===== src/rtl/stream_vector_collector_pkg.sv =====
// Shared definitions for the scaler output stream: widths, slot select
// and the collector state encoding.
`ifndef STREAM_VECTOR_COLLECTOR_PKG_SV
`define STREAM_VECTOR_COLLECTOR_PKG_SV

`define SVC_SLOT(i, w) ((w)*(i)) +: (w)

package stream_vector_collector_pkg;

  localparam int DATA_WIDTH_DEFAULT = 8;
  localparam int INDEX_PAD = 2;

  typedef enum logic {
    COLLECT = 1'b0,
    HOLD    = 1'b1
  } state_t;

endpackage

`endif


===== src/rtl/stream_vector_collector.sv =====
// Collects an in-order index/value beat stream into a vector and
// presents each completed frame on a valid/ready interface.
module stream_vector_collector
  import stream_vector_collector_pkg::*;
#(
  parameter int DATA_WIDTH   = DATA_WIDTH_DEFAULT,
  parameter int INDEX_WIDTH  = DATA_WIDTH + INDEX_PAD,
  parameter int VALUE_AMOUNT = 4
) (
  input  logic                               clk,
  input  logic                               reset,
  input  logic [INDEX_WIDTH-1:0]             input_index,
  input  logic [DATA_WIDTH-1:0]              input_value,
  input  logic                               input_enable,
  output logic [DATA_WIDTH*VALUE_AMOUNT-1:0] output_vector,
  output logic                               output_valid,
  input  logic                               output_ready,
  output logic                               busy,
  output logic                               error
);

  localparam logic [INDEX_WIDTH-1:0] LAST =
    INDEX_WIDTH'(VALUE_AMOUNT - 1);
  localparam logic [INDEX_WIDTH-1:0] ONE = INDEX_WIDTH'(1);

  state_t                  state, state_next;
  logic [INDEX_WIDTH-1:0]  expected_index, expected_next;
  logic                    error_next;
  logic                    take;
  logic                    wr;
  logic                    hit;
  logic [DATA_WIDTH-1:0]   slot [VALUE_AMOUNT];

  always_ff @(posedge clk or posedge reset) begin
    if (reset) begin
      state          <= COLLECT;
      expected_index <= '0;
      error          <= 1'b0;
    end else begin
      state          <= state_next;
      expected_index <= expected_next;
      error          <= error_next;
    end
  end

  // Full-width compare: an index past the frame never aliases a slot.
  assign hit = (input_index == expected_index);

  always_comb begin
    state_next    = state;
    expected_next = expected_index;
    error_next    = error;
    take          = 1'b0;
    wr            = 1'b0;
    unique case (state)
      COLLECT: take = input_enable;
      HOLD: begin
        if (output_ready) begin
          state_next = COLLECT;
          take       = input_enable;
        end else if (input_enable) begin
          error_next = 1'b1;
        end
      end
    endcase
    if (take) begin
      if (hit) begin
        wr = 1'b1;
        if (expected_index == LAST) begin
          state_next    = HOLD;
          expected_next = '0;
        end else begin
          expected_next = expected_index + 1'b1;
        end
      end else begin
        // A stray index 0 restarts the frame without losing the beat.
        error_next    = 1'b1;
        wr            = (input_index == '0);
        expected_next = wr ? ONE : '0;
      end
    end
  end

  always_comb begin
    output_valid = (state == HOLD);
    busy         = (state == COLLECT) && (expected_index != '0);
  end

  for (genvar g = 0; g < VALUE_AMOUNT; g++) begin : g_slot
    always_ff @(posedge clk or posedge reset) begin
      if (reset)
        slot[g] <= '0;
      else if (wr && input_index == INDEX_WIDTH'(g))
        slot[g] <= input_value;
    end
    assign output_vector[`SVC_SLOT(g, DATA_WIDTH)] = slot[g];
  end

endmodule


===== config.mk =====
export PLATFORM = ihp-sg13g2
export DESIGN_NAME = stream_vector_collector
export DESIGN_NICKNAME = d
export VERILOG_FILES = /design/src/rtl/stream_vector_collector_pkg.sv /design/src/rtl/stream_vector_collector.sv
export SDC_FILE = /design/constraint.sdc
export NUM_CORES = 1
export LEC_CHECK = 0
export ABC_AREA = 1
export BUFFER_PORTS_ARGS = -buffer_cell sg13g2_buf_2
export CAP_MARGIN = 20
export CORE_UTILIZATION = 40
export CTS_CLUSTER_DIAMETER = 40
export CTS_CLUSTER_SIZE = 6
export DETAILED_ROUTE_END_ITERATION = 8
export GPL_ROUTABILITY_DRIVEN = 0
export GPL_TIMING_DRIVEN = 0
export PLACE_DENSITY = 0.64
export SETUP_SLACK_MARGIN = 0.15
export SLEW_MARGIN = 10
export SYNTH_ARGS = -nofsm -noshare
export SYNTH_HDL_FRONTEND = slang
export SYNTH_SLANG_ARGS = --single-unit

===== constraint.sdc =====
create_clock -name clk -period 2.9 [get_ports clk]
set_input_delay 0.58 -clock clk [delete_from_list [all_inputs] [get_ports clk]]
set_output_delay 0.58 -clock clk [all_outputs]
set_load 0.02 [all_outputs]

==> out/metrics.cfg, run 1 <==
[clocking]
cts.sinks = 44
cts_resized = 0
cts_buffers = 9
clk_latency_ns = 0.23
clkTransAtPathRegs_ns = 0.04
cts_buffer_depth = 2
h-tree-depth = 3
cts-root-buf = buf_4
postCtsHoldBufs = 0
cts_setup_buffers = 0
cts_tree = done

[sta]
relSlewSlack_pct = 90.3
fin_worst_skew_ns = 0.00327
period_share_pct = 68.1
fin_crit_ns = 1.97
fmax_ghz = 0.506
hold_viol = 0
tns_ns = 0
rsz0062_at_grt = false
setup_viol = 0
drv_fanout = 0
hold_slack_ns = 0.285
maxSlewViolCount = 0
tightestPinTransition_ns = 0.243

[finish]
synthToLayoutAreaGrowth_pct = 19.9
fin_nets = 335
final_cell_area_um2 = 4670
drive_gt1_share_pct = 24.4
fillCellCount = 544
antenna_cells = 0

[route]
vias = 1787
vias_per_cell = 5.67
wl_um = 8050
wl_metal2_um = 4240
wire_per_inst_um = 25.6
wl_metal4_um = 302
dr.pass1.iters = 4
drt_iter0_drc = 107
drc = 0
wl_metal3_um = 3510
antenna_left = 0

[critical_path]
cp_slowest_cell = buf_1
cp.arrival_ns = 2.08
end_kind = flop
cp_max_fo = 8
critPathMaxStageDelay_ns = 0.19
crit_type = input port to flop
crit_path_start_kind = input port
required_ns = 3.01
cp_cell_sequence = buf_8, buf_1, xnor2_1, nand2_1, nor2_2, nand2_1, nor3_2, buf_8, buf_1, buf_8, buf_1, nand4_1, nand2_1

[synthesis]
synth_area_leaders = dfrbpq_1 55%, nand2_1 12%, nand4_1 6.7%
ys.flop_type = dfrbpq_1
syn_nets = 252
synth_area_um2 = 3900
yosysTopAreaCellShare_pct = 55.3
yosys.cell_count.top_type = nand2_1
synth_cell_types = 25
postSynthAreaPerCell_um2 = 16.9
synthCells = 230
synth_top_cells_by_count = 64 x nand2_1, 44 x dfrbpq_1, 24 x nand4_1
ys_warn_count = 1
synth.largest_area_cell = dfrbpq_1
ys_seq_area_share_pct = 55.3
synth_seq_cells = 44

[grt]
first_global_vias = 1975
gr-total-overflow = 0
grt_start_max_net_pins = 9
antenna_found_initial = 0
grt_first_pass_wirelength_um = 12500
grt_use_total_pct = 6.46

[die]
tap_cells = 0
die_w_um = 134
coreArea_um2 = 9300
num_io_pins = 57
start_util_pct = 41.9
die_y_um = 134
die-area_um2 = 17900
rows = 25

[run_status]
status = completed

[power_and_ir_drop]
p_clk_share_pct = 22.6
p_sw_uw = 163
p_comb_share_pct = 4.1
ir_worst_vdd_uv = 5110
intPower_uw = 953
swShare_pct = 14.6
powerDensity_nw_per_um2 = 239
leakagePower_uw = 0.311
total_power_uw = 1120
seq_power_share_pct = 73.3

[placed_design]
numPortBuffers = 55
placed_area_um2 = 4520
dpl.hpwl_um = 6370

[hold_path]
hold_class = flop to flop

[run]
max-cap-violations = 0

-- cells by family (layout without fill, tap and decap cells) --
kind of cell	Yosys count	after routing	share of synthesized area [%]
AOI/OAI and AO/OA	6	6	1.63
xor gates and xnor gates	12	12	4.47
buffers and inverters	27	112	6.05
DFF	44	44	55.3
muxes	8	8	3.72
and+or+nand+nor	133	133	28.8
-- cell type report --
type	instances	area, µm²	area share (%)
plain buffers	11	149	3.18
clock inverters	4	21.8	0.466
flip-flops and latches	44	2160	46.1
clock buffers	9	131	2.80
multi-input cells	159	1510	32.2
inverters	16	87.1	1.86
repair buffers	72	622	13.3
-- placed cells by master, fill, tap and decap left out, drive strengths merged --
| master | n |
|---|---|
| nor4 | 3 |
| nand2b | 2 |
| dfrbpq | 44 |
| nor2 | 18 |
| nor3 | 9 |
| mux2 | 8 |
| xnor2 | 11 |
| inv | 20 |
| buf | 92 |
| xor2 | 1 |
| nand3 | 8 |
| nor2b | 3 |
| and2 | 1 |
| nand2 | 65 |
| a21oi | 3 |
| nand4 | 24 |
| a22oi | 2 |
| o21ai | 1 |
-- worst paths after layout --
path | from | to | slack, ns | cells after the start
setup / recovery | input_index[0] | output_vector[26] | 0.93 | 13
setup reg to reg | expected_index[2] | output_vector[26] | 1.28 | 11
hold reg to reg | error | error | 0.29 | 1
min in group asynchronous | reset | expected_index[0] | 0.85 | 3
max in group asynchronous | reset | output_vector[6] | 1.87 | 4
hold / removal | error | error | 0.29 | 1
-- worst max-delay path: cells and delay by family --
| kind | cells | cell delay (ns) |
|---|---|---|
| buf+inv | 6 | 0.83 |
| simple gates | 6 | 0.53 |
| xor+xnor | 1 | 0.14 |
-- power by group through the flow --
stage                     clock (µW)  combinational [µW]  sequential, µW
after CTS                        260                46.2             818
after global placement             0                42.0             830
after detailed placement           0                46.0             829
final                            252                45.5             818
after floorplan                    0                19.7             830
after global routing             279                50.8             817
-- flip-flops by register name, indices dropped and copies added (netlist names) --
signal and flops:
expected_index 10, output_vector 32, error 1, output_valid 1
-- routing by layer --
metal	global-route usage (%)	share of wire, %	vias to the layer above
Metal2	16.2	53	779
Metal1	-	-	969
Metal5	0	0	-
Metal3	10.0	44	39
Metal4	0.368	3.8	0
-- through the flow --
step                cells  worst slack [ns]  util, %
finish                315             0.925     50.2
global route          315             0.824     50.2
CTS                   315             0.938     50.2
detailed placement    302             0.700     48.6
global placement      285             0.969     47.3
floorplan             230              1.34        -
(Power assumes the default switching activity.)
==> inputs of run 2 (changes only) <==
Settings changed: PLACE_DENSITY 0.64 to 0.67.
Clock period 2.9 ns to 1.71 ns, I/O delays scaled along.
==> out/metrics.cfg, run 2 (synthesis gave the netlist of run 1 again) <==
[die]
tap_cells = 0
num_io_pins = 57
die_w_um = 134
coreArea_um2 = 9300
die_y_um = 134
die-area_um2 = 17900
start_util_pct = 41.9
rows = 25

[sta]
hold_viol = 0
period_share_pct = 87.9
tightestPinTransition_ns = 0.274
relSlewSlack_pct = 89.1
fmax_ghz = 0.666
drv_fanout = 0
hold_slack_ns = 0.288
fin_crit_ns = 1.50
maxSlewViolCount = 0
fin_worst_skew_ns = 0.00743
rsz0062_at_grt = false
setup_viol = 0
fin_ws_ns = 0.207

[finish]
mostFrequentLayoutCells = 64 x nand2_1, 59 x buf_2, 41 x dfrbpq_1
largest_reg_flops = 32
drive_gt1_share_pct = 26.3
fin_nets = 335
fin_cells = 315
final_util_pct = 50.5
antenna_cells = 0
seq_area_um2 = 2160
multiInputGateArea_um2 = 1510
mostFrequentLayoutCell = nand2_1
synthToLayoutAreaGrowth_pct = 20.4
fillCellCount = 560

[power_and_ir_drop]
powerDensity_nw_per_um2 = 406
ir_worst_vdd_uv = 9930
leakagePower_uw = 0.306

[placed_design]
numPortBuffers = 55
placed_cells = 302
place_ws_ns = -0.225
dpl.hpwl_um = 6480

[grt]
grt_use_total_pct = 6.55
first_global_vias = 1997
grt_start_max_net_pins = 9
grt_first_pass_wirelength_um = 12900
antenna_found_initial = 0
gr-total-overflow = 0

[hold_path]
hold_class = input port to flop

[clocking]
cts_buffers = 9
postCtsHoldBufs = 0
cts.sinks = 44
cts-root-buf = buf_4
clk_latency_ns = 0.24
cts_tree = done
cts_buffer_depth = 2
clkTransAtPathRegs_ns = 0.04
cts_setup_buffers = 0
h-tree-depth = 3

[route]
antenna_left = 0
drt_iter0_drc = 122
drc = 0
vias = 1804
dr.pass1.iters = 4
wire_per_inst_um = 26.5
wl_um = 8360
vias_per_cell = 5.73

[run_status]
status = completed

[critical_path]
end_kind = flop
cp.arrival_ns = 1.61
required_ns = 1.82
crit_path_start_kind = input port
cp_max_fo = 8
crit_type = input port to flop

[run]
max-cap-violations = 0

run 2: routing by layer:
layer / wire (µm) / share of wire (%) / track usage (%)
Metal5: 0 / 0 / 0
Metal4: 143 / 1.7 / 0
Metal3: 3640 / 44 / 10.1
Metal2: 4580 / 55 / 16.9
run 2: final cells by class:
type / count / share of cell area (%)
clock buffer: 9 / 2.78
multi-input combinational: 159 / 32.1
timing repair buffer: 72 / 13.6
inverter: 16 / 1.86
clock inverter: 4 / 0.464
buffer: 11 / 3.17
sequential: 44 / 46.0
run 2: path summary, 6_finish.rpt:
check	end	startpoint	cells after the start	slack, ns
hold / removal	output_vector[10]	input_index[0]	3	0.29
max in group asynchronous	output_vector[14]	reset	4	0.84
min in group asynchronous	output_vector[17]	reset	3	0.48
hold reg to reg	output_vector[28]	output_vector[28]	2	0.29
setup reg to reg	output_vector[13]	expected_index[0]	11	0.23
setup / recovery	output_vector[13]	input_index[0]	13	0.21
run 2: repair_timing:
| item | in CTS | in global routing |
|---|---|---|
| setup endpoints to repair | 8 | 16 |
| pin swaps | 0 | 2 |
| endpoints found under the hold margin | 0 | 0 |
| gates resized for setup | 3 | 5 |
run 2: critical path: stages:
cell	delay (ns)
buf_8	0.05
buf_4	0.11
xnor2_1	0.13
nand2_1	0.09
nor2_2	0.07
nand2_1	0.06
nor3_2	0.15
buf_8	0.11
buf_4	0.11
buf_8	0.08
buf_2	0.11
nand4_1	0.12
nand2_1	0.08
run 2: power breakdown:
part	switching (µW)	internal, µW	total [µW]
clock network	241	201	441
logic	49.0	29.6	78.6
registers	0.961	1390	1390
run 2: per-stage QoR:
| stage | TNS [ns] | total power [µW] | cell area [µm²] |
|---|---|---|---|
| 2_1_floorplan | 0 | 1440 | 3900 |
| 3_3_place_gp | 0 | 1480 | 4400 |
| 3_5_place_dp | -2.09 | 1480 | 4520 |
| 4_1_cts | 0 | 1920 | 4680 |
| 5_1_grt | 0 | 1960 | 4690 |
| 6_report | 0 | 1910 | 4690 |
==> inputs of run 3 (changes only) <==
Settings changed: ABC_AREA 1 to 0, CORE_UTILIZATION 40 to 48, PLACE_DENSITY 0.67 to 0.79, RECOVER_POWER set to 25.
==> out/metrics.cfg, run 3 <==
[hold_path]
hold_class = flop to flop

[synthesis]
synth_top_cells_by_count = 44 x dfrbpq_1, 32 x mux2_1, 12 x nand2_1
yosysTopAreaCellShare_pct = 58.5
synth_area_um2 = 3680
synth.largest_area_cell = dfrbpq_1
synth_cell_types = 26
yosys.cell_count.top_type = dfrbpq_1
synth_seq_cells = 44
synthCells = 171
synth-simple-area-share_pct = 14.1
synth_compound_area_share_pct = 5.17
synth_area_leaders = dfrbpq_1 59%, mux2_1 16%, xnor2_1 3.9%
ys.flop_type = dfrbpq_1
synth_comb_area_leader = multiplexers
ys_warn_count = 1
ys_seq_area_share_pct = 58.5
syn_nets = 193
synthXorXnorAreaFrac_pct = 3.94
postSynthAreaPerCell_um2 = 21.5
synth_mux_area_share_pct = 15.8

[sta]
fmax_ghz = 0.679
hold_viol = 0
rsz0062_at_grt = true
setup_viol = 0
fin_crit_ns = 1.47
period_share_pct = 86.1
fin_worst_skew_ns = 0.00549
tightestPinTransition_ns = 0.252
fin_ws_ns = 0.237
relSlewSlack_pct = 89.9
maxSlewViolCount = 0
drv_fanout = 0
tns_ns = 0

[grt]
grt_util_metal4_pct = 0
grt_use_metal2_pct = 17.8
grt_first_pass_wirelength_um = 11400
metal3_usage_pct = 10.4
top_usage_layer = Metal2
antenna_found_initial = 0
grt_start_max_net_pins = 9
first_global_vias = 1653
gr-total-overflow = 0
grt_use_total_pct = 6.81

[run]
max-cap-violations = 0

[critical_path]
cp_max_fo = 8
regToRegSetupSlack_ns = 0.24
cp_slowest_cell = dfrbpq_1
crit_top_cell = nand4_1
end_kind = flop
cp_cell_sequence = xnor2_1, nand4_1, nor3_2, nand4_1, buf_4, buf_2, mux2_1
crit_path_start_kind = flop
required_ns = 1.82
critPathMaxStageDelay_ns = 0.30
crit_type = flop to flop
cp.arrival_ns = 1.58

[power_and_ir_drop]
leakagePower_uw = 0.195
total_power_uw = 1880
ir_worst_vdd_uv = 2250
powerDensity_nw_per_um2 = 420

[finish]
mostFrequentLayoutCells = 59 x buf_2, 43 x dfrbpq_1, 32 x mux2_1
antenna_cells = 0
synthToLayoutAreaGrowth_pct = 21.4
fin_cells = 253
largest_reg_flops = 32
fillCellCount = 373
final_cell_area_um2 = 4470
drive_gt1_share_pct = 29.2
fin_nets = 273
mostFrequentLayoutCell = buf_2

[route]
antenna_left = 0
wire_per_inst_um = 29.1
dr.pass1.iters = 4
drt_iter0_drc = 155
vias_per_cell = 6.29
vias = 1591
drc = 0
wl_um = 7370

[placed_design]
place_ws_ns = -0.0524
placed_area_um2 = 4260
dpl.hpwl_um = 5650
numPortBuffers = 56
placed_cells = 237

[clocking]
cts_tree = done
clkTransAtPathRegs_ns = 0.05
clk_latency_ns = 0.23
cts_buffer_depth = 2
postCtsHoldBufs = 0
h-tree-depth = 3
cts_buffers = 9
cts-root-buf = buf_4
cts.sinks = 44

[die]
tap_cells = 0
die-area_um2 = 15000
num_io_pins = 57
start_util_pct = 51.0
coreArea_um2 = 7220
die_y_um = 123
rows = 22
die_w_um = 123

[run_status]
status = completed

## run 3: cell count changes in the layout (fill, tap and decap cells not counted), moves of 3 or more
cell / before / now
nor2b_1: 3 / 0
nor4_1: 3 / 9
nand4_1: 24 / 6
nor2_1: 16 / 4
or4_1: 0 / 3
o21ai_1: 1 / 9
nor3_1: 8 / 2
buf_4: 13 / 10
nand2_1: 64 / 12
a21o_1: 0 / 4
inv_1: 20 / 10
mux2_1: 8 / 32
## run 3: final cells by class
cell class	count	area [µm²]	area share, %
Inverter	6	32.7	0.731
Sequential cell	44	2160	48.3
Clock buffer	9	131	2.92
Clock inverter	4	21.8	0.487
Buffer	7	59.9	1.34
Timing Repair Buffer	69	622	13.9
Multi-Input combinational cell	114	1450	32.3
## run 3: kinds of logic (layout without fill, tap and decap cells)
kind of cell / after synthesis / after routing
simple gates: 53 / 53
flops: 44 / 44
mux: 32 / 32
compound gates: 19 / 19
buf+inv: 13 / 95
xor+xnor: 10 / 10
## run 3: metal layers
| layer | up-vias | routed length [µm] | part of all wire, % |
|---|---|---|---|
| Metal3 | 46 | 3270 | 44 |
| Metal5 | - | 0 | 0 |
| Metal1 | 818 | - | - |
| Metal2 | 727 | 3820 | 52 |
| Metal4 | 0 | 285 | 3.9 |
## run 3: worst max-delay path: cells and delay by family, from the launching register on
kind                   cells  cell delay, ns
XOR/XNOR                   1            0.14
flip-flops                 1            0.30
buffers and inverters      2            0.26
multiplexers               1            0.16
AND/OR/NAND/NOR            3            0.50
## run 3: path summary, 6_finish.rpt
check	start	end	cells after the start
worst max-delay path	expected_index[3]	output_vector[27]	7
worst min-delay path	error	error	1
worst max register to register	expected_index[3]	output_vector[27]	7
worst min register to register	error	error	1
max in group asynchronous	reset	output_vector[18]	4
min in group asynchronous	reset	output_vector[6]	3
## run 3: power by group
part	internal, µW	switching, µW
clock	200	225
combinational	25.6	39.5
sequential	1390	1.04
## run 3: per-stage QoR
stage	utilization, %	hold slack (ns)
3_5_place_dp	59.0	0.277
4_1_cts	61.3	0.291
5_1_grt	61.9	0.297
2_1_floorplan	-	0.319
3_3_place_gp	58.0	0.276
6_report	61.9	0.289
## run 3: what timing repair did
| item | 4_1_cts | 5_1_grt |
|---|---|---|
| setup buffers | 1 | 2 |
| gates resized for setup | 1 | 3 |
| pin swaps | 1 | 2 |
| setup endpoints to repair | 7 | 23 |
